`config.mk`:
```
export PLATFORM = ihp-sg13g2
export DESIGN_NAME = mem_block_mover_flat
export DESIGN_NICKNAME = d
export VERILOG_FILES = /design/src/rtl/mem_block_mover_if.sv /design/src/rtl/mem_block_mover.sv /design/src/flat_wrapper.sv
export SDC_FILE = /design/constraint.sdc
export NUM_CORES = 1
export LEC_CHECK = 0
export ABC_AREA = 1
export BUFFER_PORTS_ARGS = -buffer_cell sg13g2_buf_2
export CAP_MARGIN = 20
export CORE_ASPECT_RATIO = 1.75
export CORE_MARGIN = 35
export CORE_UTILIZATION = 45
export DETAILED_ROUTE_END_ITERATION = 12
export GPL_ROUTABILITY_DRIVEN = 0
export PLACE_DENSITY_LB_ADDON = 0.05
export SLEW_MARGIN = 20
export SYNTH_ARGS = -nofsm -noshare
export SYNTH_HDL_FRONTEND = slang
export SYNTH_SLANG_ARGS = --single-unit
```
`constraint.sdc`:
```
create_clock -name clk -period 3.7 [get_ports clk]
set_input_delay 0.185 -clock clk [delete_from_list [all_inputs] [get_ports clk]]
set_output_delay 0.185 -clock clk [all_outputs]
set_load 0.03 [all_outputs]
```
`src/rtl/mem_block_mover_if.sv`:
```
// mem_block_mover_if: word-addressed data memory port (adr/datain/w/r/dataout).
// Ports:
//   master - initiator side (drives mem_adr, mem_datain, mem_w, mem_r; reads mem_dataout)
//   slave  - memory side (combinational read data returned on mem_dataout)
interface mem_block_mover_if #(
    parameter int ADDR_W = 64,
    parameter int DATA_W = 64
);
    logic [ADDR_W-1:0] mem_adr;
    logic [DATA_W-1:0] mem_datain;
    logic              mem_w;
    logic              mem_r;
    logic [DATA_W-1:0] mem_dataout;

    modport master (output mem_adr, mem_datain, mem_w, mem_r, input mem_dataout);
    modport slave  (input mem_adr, mem_datain, mem_w, mem_r, output mem_dataout);
endinterface

```
`src/rtl/mem_block_mover.sv`:
```
// mem_block_mover: copies a run of words between memory bases, or fills a range with a constant.
// Ports:
//   clk, rst_n        - clock, synchronous active-low reset
//   start, mode       - one-cycle request (IDLE only); mode 0 = copy, 1 = fill
//   src_base, dst_base, length, fill_value - transfer parameters captured at start
//   abort             - ends a READ/WRITE transfer after the current access
//   mem               - memory master port
//   busy, done, aborted - status; done/aborted are one-cycle completion pulses
//   checksum          - modular sum of words written this transfer (MOVER_CHECKSUM_EN only)
module mem_block_mover #(
    parameter int ADDR_W = 64,
    parameter int DATA_W = 64,
    parameter int LEN_W  = 9
) (
    input  logic              clk,
    input  logic              rst_n,
    input  logic              start,
    input  logic              mode,
    input  logic [ADDR_W-1:0] src_base,
    input  logic [ADDR_W-1:0] dst_base,
    input  logic [LEN_W-1:0]  length,
    input  logic [DATA_W-1:0] fill_value,
    input  logic              abort,
    mem_block_mover_if.master mem,
    output logic              busy,
    output logic              done,
    output logic              aborted
`ifdef MOVER_CHECKSUM_EN
    ,
    output logic [DATA_W-1:0] checksum
`endif
);
    typedef enum logic [1:0] {IDLE, READ, WRITE, FIN} state_t;
    state_t state, state_nx;
    logic              mode_q;
    logic              ab_q;
    logic [ADDR_W-1:0] src_q;
    logic [ADDR_W-1:0] dst_q;
    logic [LEN_W-1:0]  len_q;
    logic [LEN_W-1:0]  idx;
    logic [DATA_W-1:0] fill_q;
    logic [DATA_W-1:0] buf_q;
    logic              last;
    logic              accept;
    logic              active;

    assign accept = state == IDLE && start;
    assign active = state == READ || state == WRITE;
    assign last   = (idx + LEN_W'(1)) == len_q;

    always_ff @(posedge clk) begin
        if (!rst_n)
            state <= IDLE;
        else
            state <= state_nx;
    end

    always_comb begin
        state_nx = state;
        case (state)
            IDLE:    if (start) state_nx = length == '0 ? FIN : mode ? WRITE : READ;
            READ:    state_nx = abort ? FIN : WRITE;
            WRITE:   state_nx = (abort || last) ? FIN : mode_q ? WRITE : READ;
            default: state_nx = IDLE;
        endcase
    end

    always_comb begin
        mem.mem_r      = state == READ;
        mem.mem_w      = state == WRITE;
        mem.mem_adr    = state == READ  ? src_q + ADDR_W'(idx) :
                         state == WRITE ? dst_q + ADDR_W'(idx) : '0;
        mem.mem_datain = state == WRITE ? (mode_q ? fill_q : buf_q) : '0;
        busy           = state != IDLE;
        done           = state == FIN && !ab_q;
        aborted        = state == FIN && ab_q;
    end

    // ab_q remembers why FIN was entered so the right completion pulse fires.
    always_ff @(posedge clk) begin
        if (!rst_n) begin
            mode_q   <= 1'b0;
            ab_q     <= 1'b0;
            src_q    <= '0;
            dst_q    <= '0;
            len_q    <= '0;
            idx      <= '0;
            fill_q   <= '0;
            buf_q    <= '0;
`ifdef MOVER_CHECKSUM_EN
            checksum <= '0;
`endif
        end else begin
            if (accept) begin
                mode_q   <= mode;
                ab_q     <= 1'b0;
                src_q    <= src_base;
                dst_q    <= dst_base;
                len_q    <= length;
                idx      <= '0;
                fill_q   <= fill_value;
`ifdef MOVER_CHECKSUM_EN
                checksum <= '0;
`endif
            end
            if (state == READ)
                buf_q <= mem.mem_dataout;
            if (state == WRITE) begin
                idx      <= idx + LEN_W'(1);
`ifdef MOVER_CHECKSUM_EN
                checksum <= checksum + mem.mem_datain;
`endif
            end
            if (active && abort)
                ab_q <= 1'b1;
        end
    end
endmodule

```
`src/flat_wrapper.sv`:
```
// flat-port wrapper written by rule: the top's interface ports become plain ports
module mem_block_mover_flat 
#(
    parameter int ADDR_W = 64,
    parameter int DATA_W = 64,
    parameter int LEN_W  = 9
)
  (clk, rst_n, start, mode, src_base, dst_base, length, fill_value, abort, busy, done, aborted, mem_mem_adr, mem_mem_datain, mem_mem_w, mem_mem_r, mem_mem_dataout);
  mem_block_mover_if #(.ADDR_W(ADDR_W), .DATA_W(DATA_W)) mem_i ();
  input  logic clk;
  input  logic rst_n;
  input  logic start;
  input  logic mode;
  input  logic [ADDR_W-1:0] src_base;
  input  logic [ADDR_W-1:0] dst_base;
  input  logic [LEN_W-1:0] length;
  input  logic [DATA_W-1:0] fill_value;
  input  logic abort;
  output logic busy;
  output logic done;
  output logic aborted;
  output wire logic [$bits(mem_i.mem_adr)-1:0] mem_mem_adr;
  output wire logic [$bits(mem_i.mem_datain)-1:0] mem_mem_datain;
  output wire logic [$bits(mem_i.mem_w)-1:0] mem_mem_w;
  output wire logic [$bits(mem_i.mem_r)-1:0] mem_mem_r;
  input wire logic [$bits(mem_i.mem_dataout)-1:0] mem_mem_dataout;
  assign mem_mem_adr = mem_i.mem_adr;
  assign mem_mem_datain = mem_i.mem_datain;
  assign mem_mem_w = mem_i.mem_w;
  assign mem_mem_r = mem_i.mem_r;
  assign mem_i.mem_dataout = mem_mem_dataout;
  mem_block_mover #(.ADDR_W(ADDR_W), .DATA_W(DATA_W), .LEN_W(LEN_W)) u_core (.clk(clk), .rst_n(rst_n), .start(start), .mode(mode), .src_base(src_base), .dst_base(dst_base), .length(length), .fill_value(fill_value), .abort(abort), .mem(mem_i), .busy(busy), .done(done), .aborted(aborted));
endmodule
```
==> flow_summary.toml, run 1 <==
[outcome]
outcome = "finished with violations"
violations = "setup timing"

[placement]
placed_area_mm2 = 0.0340
dp.cells = 2787
io_buffer_count = 402
hpwl_um = 66200

[die]
dieArea_mm2 = 0.104
initial_core_util_pct = 45.9
ios = 403
die_x_um = 259
rows = 86
tap_cells = 0
fp.dieH_um = 401
core_area_mm2 = 0.0613

[drt]
drc = 0
drtIter0Drc = 998
vias = 16009
dr.pass1.iters = 4
wirelength_um = 81000
wl_metal2_um = 39400
ant_nets = 0
vias_per_cell = 5.44
post_drt_wl_per_cell_um = 27.5
metal3WireLength_um = 39400
dr_wl_metal4_um = 2180

[timing]
min_period_ns = 3.80
maxSlewHeadroom_pct = 84.8
whs_ns = 0.0796
final_hold_viol_count = 0
finalClockSkew_ns = 0.0105
fin_tns_setup_ns = -0.519
tightest_slew_ns = 0.381
drv_fanout = 0
setup_ws_ns = -0.102
finalCritPeriodShare_pct = 103
setup_viol = 7
rsz0062_at_grt = "true"
slew_viol_final = 0
fmax_mhz = 263

[final_layout]
fin_area_mm2 = 0.0377
seq_area_mm2 = 0.0136
drive_above_1_share_pct = 19.3
fillCellCount = 3474
multi_input_area_mm2 = 0.0116
diodes = 0
fin_util_pct = 61.4
layout_common_cells = "o21ai_1, buf_2, a21oi_1, inv_1, buf_1"
final_cell_count_no_fill = 2944
synthToLayoutAreaGrowth_pct = 33.9
fin_nets = 3210

[worst_setup_path]
crit_path_end_kind = "primary output"
required_ns = 3.51
cp_slowest_stage_delay_ns = 0.21
path_class = "flip-flop to primary output"
slowest_stage = "nand4_1"
cp_data_arrival_time_ns = 3.62
r2r_setup_slack_ns = 1.61
start_kind = "flip-flop"
cp_max_fo = 2

[pwr]
irDropWorstVdd_uv = 5620
cellLeakagePower_uw = 1.66
powerDensity_mw_per_mm2 = 227

[grt]
grt_use_total_pct = 10.0
gr-total-overflow = 0
grt_pass1_wl_um = 117000
grt_pass1_vias = 16062
antenna_found_initial = 0
grt_max_degree = 9

[synth]
synthDistinctLibCells = 30
ys_top_cells_by_area = "dfrbpq_1, o21ai_1, a21oi_1"
netlist_instances = 2059
ys.warnings.count = 1
yosysTopAreaCellShare_pct = 48.4
yosysTopAreaCell = "dfrbpq_1"
netlist_area_mm2 = 0.0281
synth_seq_area_share_pct = 48.4
syn_area_per_cell_um2 = 13.7
ys_ff_latch = 278

[worst_hold_path]
hold_class = "primary input to flip-flop"

[clocking]
cts_tree = "built"
clock_sinks = 278
clk_latency_ns = 0.28
htree_levels = 3
clkTransAtPathRegs_ns = 0.02
numCtsBuffers = 44
cts_buffer_depth = 3
cts_root_buffer = "buf_16"

[job]
drv_cap = 0
## what timing repair did
action / CTS / global route
hold buffers: 0 / 0
setup buffers: 99 / 38
setup endpoints to repair: 20 / 37
pin swaps: 29 / 50
gates resized for setup: 69 / 60
## synthesized netlist by cell type
cell type and instances:
xnor2_1 13, a21o_1 9, xor2_1 10, nor2_1 75, nor2b_2 1, tiehi 1
nand2b_1 11, nand2b_2 1, buf_2 6, nand2_1 210, inv_2 1, buf_1 136
or2_1 1, and3_1 1, nand4_1 14, a21oi_1 355, nand3_1 113, nor4_1 3
o21ai_1 394, nor3_2 10, nor2b_1 7, inv_1 352, and2_1 2, nor3_1 18
nor2_2 7, buf_4 9, a22oi_1 10, nand2_2 10, buf_16 1, dfrbpq_1 278
## cells by family after synthesis
family	share of synthesized area, %
AOI/OAI and AO/OA	24.9
xor gates and xnor gates	1.19
buffers and inverters	11.2
DFF	48.4
other	0.0258
and+or+nand+nor	14.3
## metrics by stage
stage | setup WS (ns) | power [µW]
floorplan | 0.325 | 5220
finish | -0.102 | 8540
global placement | 0.0329 | 5630
CTS | -0.164 | 8550
global route | -0.454 | 8830
detailed placement | -0.0284 | 5650
## cell type report
cell class / count / area share [%]
repair buffers: 710 / 16.7
flip-flops and latches: 278 / 36.2
inverters: 353 / 5.15
clock buffers: 49 / 5.90
clock inverters: 1 / 0.0193
multi-input cells: 1275 / 30.7
tie cells: 278 / 5.36
## sequential cells by signal, summed over array words and instances, names as in the netlist
register and count:
u_core.ab_q 1, u_core.mode_q 1, u_core.fill_q 64, u_core.state 2, u_core.src_q 64, u_core.idx 9, u_core.buf_q 64, u_core.len_q 9
u_core.dst_q 64
## per-layer routing
layer / vias to the layer above / share of wire, % / GRT usage, %
Metal5: - / 0.0037 / 0
Metal4: 2 / 2.7 / 0.0944
Metal3: 382 / 49 / 17.4
Metal2: 7172 / 49 / 22.9
Metal1: 8453 / - / -
## final timing paths
kind,endpoint,cells past startpoint,from
max,mem_mem_adr[62],29,u_core.idx[0]
min,u_core.fill_q[40],3,fill_value[40]
max reg2reg,u_core.dst_q[6],11,u_core.state[1]
min reg2reg,u_core.buf_q[30],2,u_core.buf_q[30]
## critical path, delay by kind of cell, from the launching register on
kind                   cells  cell delay [ns]
buffers and inverters      6             0.68
AND/OR/NAND/NOR           21             2.24
AO/OA/AOI/OAI              2             0.20
flip-flops                 1             0.19
## report_power, final
group	internal [µW]	total, µW	switching, µW
Combinational	365	1080	717
Clock	1930	2880	949
Sequential	4480	4580	105
(Power assumes the default switching activity.)
==> inputs of run 2 (changes only) <==
- CORE_MARGIN: 35 -> not set
- PLACE_DENSITY: not set -> 0.69
- PLACE_DENSITY_LB_ADDON: 0.05 -> not set
==> run 2 against run 1 <==
  * The run still ends with setup timing unresolved
  * Non-clock buffer count is 121 higher
  * Largest cell class unchanged
  * Sequential cell count stayed put
  * Final cell count is 4.1% higher
  * Clock-buffer cell count stayed put
  * Global-route usage is 2.4 points higher
  * Fmax is 6.3% lower
  * Register-to-register slack worse by 0.09 ns
  * Sequential power hardly changed
  * Clock skew is 0.0023 ns lower
  * Critical path depth is 16 higher
==> flow_summary.toml, run 2 (synthesis results as in run 1) <==
[worst_setup_path]
required_ns = 3.51
slowest_stage = "dfrbpq_2"
path_class = "flip-flop to primary output"
start_kind = "flip-flop"
cp_data_arrival_time_ns = 3.87
crit_path_end_kind = "primary output"
cp_slowest_stage_delay_ns = 0.19
cp_max_fo = 3
ff2ff_path_depth = 12
cp_common_cell = "buf_1"

[clocking]
cts_root_buffer = "buf_16"
htree_levels = 3
clkTransAtPathRegs_ns = 0.02
cts_hold_buffers = 0
clock_sinks = 278
numCtsBuffers = 44
cts_tree = "built"
cts_buffer_depth = 3
clk_latency_ns = 0.27

[pwr]
powerDensity_mw_per_mm2 = 221
irDropWorstVdd_uv = 4720
internal_power_uw = 6760
cellLeakagePower_uw = 1.70
total_power_uw = 8550
swShare_pct = 20.8
power_frac_seq_pct = 53.7
switchingPower_uw = 1780
pwr-share-clk_pct = 33.6
pwr-share-comb_pct = 12.7

[placement]
post-place-ws_ns = -0.0969
hpwl_um = 59100
io_buffer_count = 402

[drt]
vias_per_cell = 5.59
ant_nets = 0
wirelength_um = 78100
drtIter0Drc = 1241
vias = 17122
dr.pass1.iters = 5
post_drt_wl_per_cell_um = 25.5
drc = 0

[grt]
grt_use_total_pct = 12.4
antenna_found_initial = 0
grt_max_degree = 9
grt_pass1_vias = 17034
grt_pass1_wl_um = 118000
gr-total-overflow = 0

[die]
initial_core_util_pct = 45.4
die_x_um = 224
rows = 87
dieArea_mm2 = 0.0820
fp.dieH_um = 366
tap_cells = 0
core_area_mm2 = 0.0620
ios = 403

[final_layout]
final_common_cell = "buf_2"
fin_nets = 3331
layout_common_cells = "buf_2, buf_1, o21ai_1, a21oi_1, inv_1"
synthToLayoutAreaGrowth_pct = 37.3
diodes = 0
drive_above_1_share_pct = 19.1

[timing]
final_hold_viol_count = 0
min_period_ns = 4.06
maxSlewHeadroom_pct = 83.7
rsz0062_at_grt = "true"
finalCritPeriodShare_pct = 110
tightest_slew_ns = 0.409
slew_viol_final = 0
finalClockSkew_ns = 0.00817
drv_fanout = 0
fmax_mhz = 247
setup_ws_ns = -0.355
setup_viol = 28

[worst_hold_path]
holdPathStages = 3
hold_class = "primary input to flip-flop"

[outcome]
violations = "setup timing"
outcome = "finished with violations"

[job]
drv_cap = 0
[run 2: changes by cell type in the layout (fill, tap and decap cells not counted), sizes merged]
cell / delta
buf: +121
[run 2: power by group through the flow]
stage	clock network, µW	registers (µW)	logic [µW]
5_1_grt	3010	4610	1200
3_5_place_dp	0	4610	1030
6_report	2880	4590	1080
2_1_floorplan	0	4570	648
3_3_place_gp	0	4600	1010
4_1_cts	2900	4580	1040
[run 2: per-stage QoR]
step	hold WS (ns)	setup TNS [ns]	std cells	cell area, µm²	util (%)
detailed placement	0.284	-0.454	2785	34000	54.9
global route	0.0357	-16.09	3065	38600	62.3
CTS	0.0373	-0.956	3068	38200	61.6
floorplan	0.269	0	2336	30100	-
global placement	0.279	0	2785	34000	54.9
finish	0.0806	-5.49	3065	38600	62.3
[run 2: layer usage]
layer,wire (µm),vias to the layer above,GRT usage (%)
Metal5,62,-,0
Metal4,4740,6,1.06
Metal3,34700,766,19.2
Metal2,38600,7630,30.8
Metal1,-,8720,-
[run 2: area by class of cell]
type / instances / area, µm²
clock buffers: 49 / 2220
clock inverters: 1 / 7.26
fillers: 3321 / 23400
inverters: 353 / 1940
multi-input cells: 1275 / 11600
flip-flops and latches: 278 / 13600
tie cells: 278 / 2020
repair buffers: 831 / 7210
[run 2: timing repair]
item,4_1_cts,5_1_grt
setup buffers,233,73
resized for setup,48,91
cloned,0,0
pin swaps,30,57
endpoints found under the setup margin,21,44
[run 2: path summary, 6_finish.rpt]
kind                  endpoint  slack [ns]              from
min            u_core.dst_q[4]        0.08       dst_base[4]
min reg2reg   u_core.buf_q[51]        0.29  u_core.buf_q[51]
max reg2reg  u_core.fill_q[52]        1.52   u_core.state[1]
max            mem_mem_adr[11]       -0.36     u_core.idx[0]
[run 2: worst max-delay path, delay by kind of cell (launching register included)]
kind	cells	cell delay, ns
buffers and inverters	32	2.17
and+or+nand+nor	11	0.95
AOI/OAI and AO/OA	2	0.28
DFF	1	0.19
==> inputs of run 3 (changes only) <==
- CORE_UTILIZATION: 45 -> 55
- MAX_ROUTING_LAYER: not set -> Metal4
- PLACE_DENSITY: 0.69 -> 0.82
==> run 3 against run 2 <==
  * The run still ends with setup timing unresolved
  * Via count increased by 7.0%
  * Fmax fell by 4.5%
  * Critical path depth decreased by 15
  * Utilization up 15 points
  * Non-clock buffer count is 18 higher
  * Register-to-register slack got worse by 0.21 ns
  * Routed wire length is 7.4% higher
  * Power rose by 0.47%
  * Die area fell by 16%
  * Largest cell class unchanged
  * Largest power group unchanged
==> flow_summary.toml, run 3 (synthesis results as in run 1) <==
[clocking]
cts_hold_buffers = 0
clkTransAtPathRegs_ns = 0.03
clock_sinks = 278
cts_root_buffer = "buf_16"
clk_latency_ns = 0.28
cts_buffer_depth = 3
numCtsBuffers = 44
cts_tree = "built"
htree_levels = 3

[timing]
drv_fanout = 0
finalClockSkew_ns = 0.0130
final_hold_viol_count = 0
setup_ws_ns = -0.546
rsz0062_at_grt = "true"
finalCritPeriodShare_pct = 115
setup_viol = 30
tightest_slew_ns = 0.439
maxSlewHeadroom_pct = 82.5
slew_viol_final = 0
fmax_mhz = 236
min_period_ns = 4.25
fin_tns_setup_ns = -7.26

[grt]
grt_pass1_wl_um = 123000
grt_use_total_pct = 21.4
gr-total-overflow = 0
grt_pass1_vias = 17792
grt_max_degree = 9
antenna_found_initial = 0

[worst_setup_path]
cp_common_cell = "nand2_2"
path_delay_family = "simple AND/OR/NAND/NOR gates"
start_kind = "flip-flop"
required_ns = 3.51
path_class = "flip-flop to primary output"
critical_path_buf_inv_count = 4
cp_data_arrival_time_ns = 4.06
cp_slowest_stage_delay_ns = 0.20
crit_path_end_kind = "primary output"
slowest_stage = "dfrbpq_2"
cp_max_fo = 4

[drt]
dr.pass1.iters = 5
ant_nets = 0
vias_per_cell = 5.94
post_drt_wl_per_cell_um = 27.2
drtIter0Drc = 1514
drc = 0
wirelength_um = 83900
vias = 18313

[placement]
placed_area_mm2 = 0.0340
hpwl_um = 58300
post-place-ws_ns = -0.314
io_buffer_count = 402

[final_layout]
fin_util_pct = 77.2
fillCellCount = 2080
fin_nets = 3349
synthToLayoutAreaGrowth_pct = 37.8
diodes = 0
drive_above_1_share_pct = 19.3
final_common_cell = "buf_1"
layout_common_cells = "buf_1, buf_2, o21ai_1, a21oi_1, inv_1"
fin_area_mm2 = 0.0388

[pwr]
irDropWorstVdd_uv = 5480
powerDensity_mw_per_mm2 = 221
cellLeakagePower_uw = 1.01

[die]
ios = 403
fp.dieH_um = 334
core_area_mm2 = 0.0502
tap_cells = 0
die_x_um = 206
dieArea_mm2 = 0.0688
rows = 78
initial_core_util_pct = 56.0

[outcome]
outcome = "finished with violations"
violations = "setup timing"

[job]
drv_cap = 0

[worst_hold_path]
hold_class = "primary input to flip-flop"
==> run 3: worst paths after layout <==
check,from,end,slack [ns],cells past startpoint
hold reg to reg,u_core.buf_q[33],u_core.buf_q[33],0.29,2
setup / recovery,u_core.idx[0],mem_mem_adr[61],-0.55,30
hold / removal,dst_base[5],u_core.dst_q[5],0.07,3
setup reg to reg,u_core.idx[0],u_core.state[1],1.31,17
==> run 3: layout make-up <==
cell class                      count  area (µm²)  area share, %
Inverter                          353        1950           5.03
Tie cell                          278        2020           5.20
Multi-Input combinational cell   1275       11600           30.0
Clock inverter                      1        7.26         0.0187
Clock buffer                       49        2220           5.73
Sequential cell                   278       13600           35.2
Timing Repair Buffer              849        7310           18.9
==> run 3: worst reg2reg max path, stage delays in order, from the launching register on <==
cell and delay (ns):
dfrbpq_2 0.20, buf_1 0.07, buf_1 0.16, nand2_1 0.17, nor2_1 0.20, inv_1 0.07
nor2_1 0.10, inv_1 0.05, nor2_1 0.10, inv_1 0.10, nor3_1 0.21, nand2_1 0.13
xnor2_1 0.16, xnor2_1 0.12, nand4_1 0.20, nand3_1 0.09, a22oi_1 0.07, nor2_1 0.07
==> run 3: stage by stage <==
step	instances	hold slack [ns]	power [µW]
2_1_floorplan	2336	0.269	5220
3_3_place_gp	2783	0.278	5590
3_5_place_dp	2783	0.283	5630
4_1_cts	3085	0.0392	8500
5_1_grt	3083	0.0434	8810
6_report	3083	0.0737	8590
==> run 3: power breakdown <==
part	internal [µW]	switching (µW)	total (µW)
Combinational	364	747	1110
Clock	1930	954	2880
Sequential	4480	117	4590
Total	6770	1820	8590
==> run 3: timing repair <==
action                     in CTS  in global routing
setup endpoints to repair      29                 46
resized for setup              89                 55
pin swaps                      39                 46
setup buffers                 259                105
==> run 3: metal layers <==
metal / up-vias / routed length (µm) / GRT usage, %
Metal1: 8747 / - / -
Metal2: 8269 / 39800 / 38.8
Metal3: 1297 / 34300 / 21.8
Metal4: 0 / 9720 / 3.52
Metal5: - / 0 / -
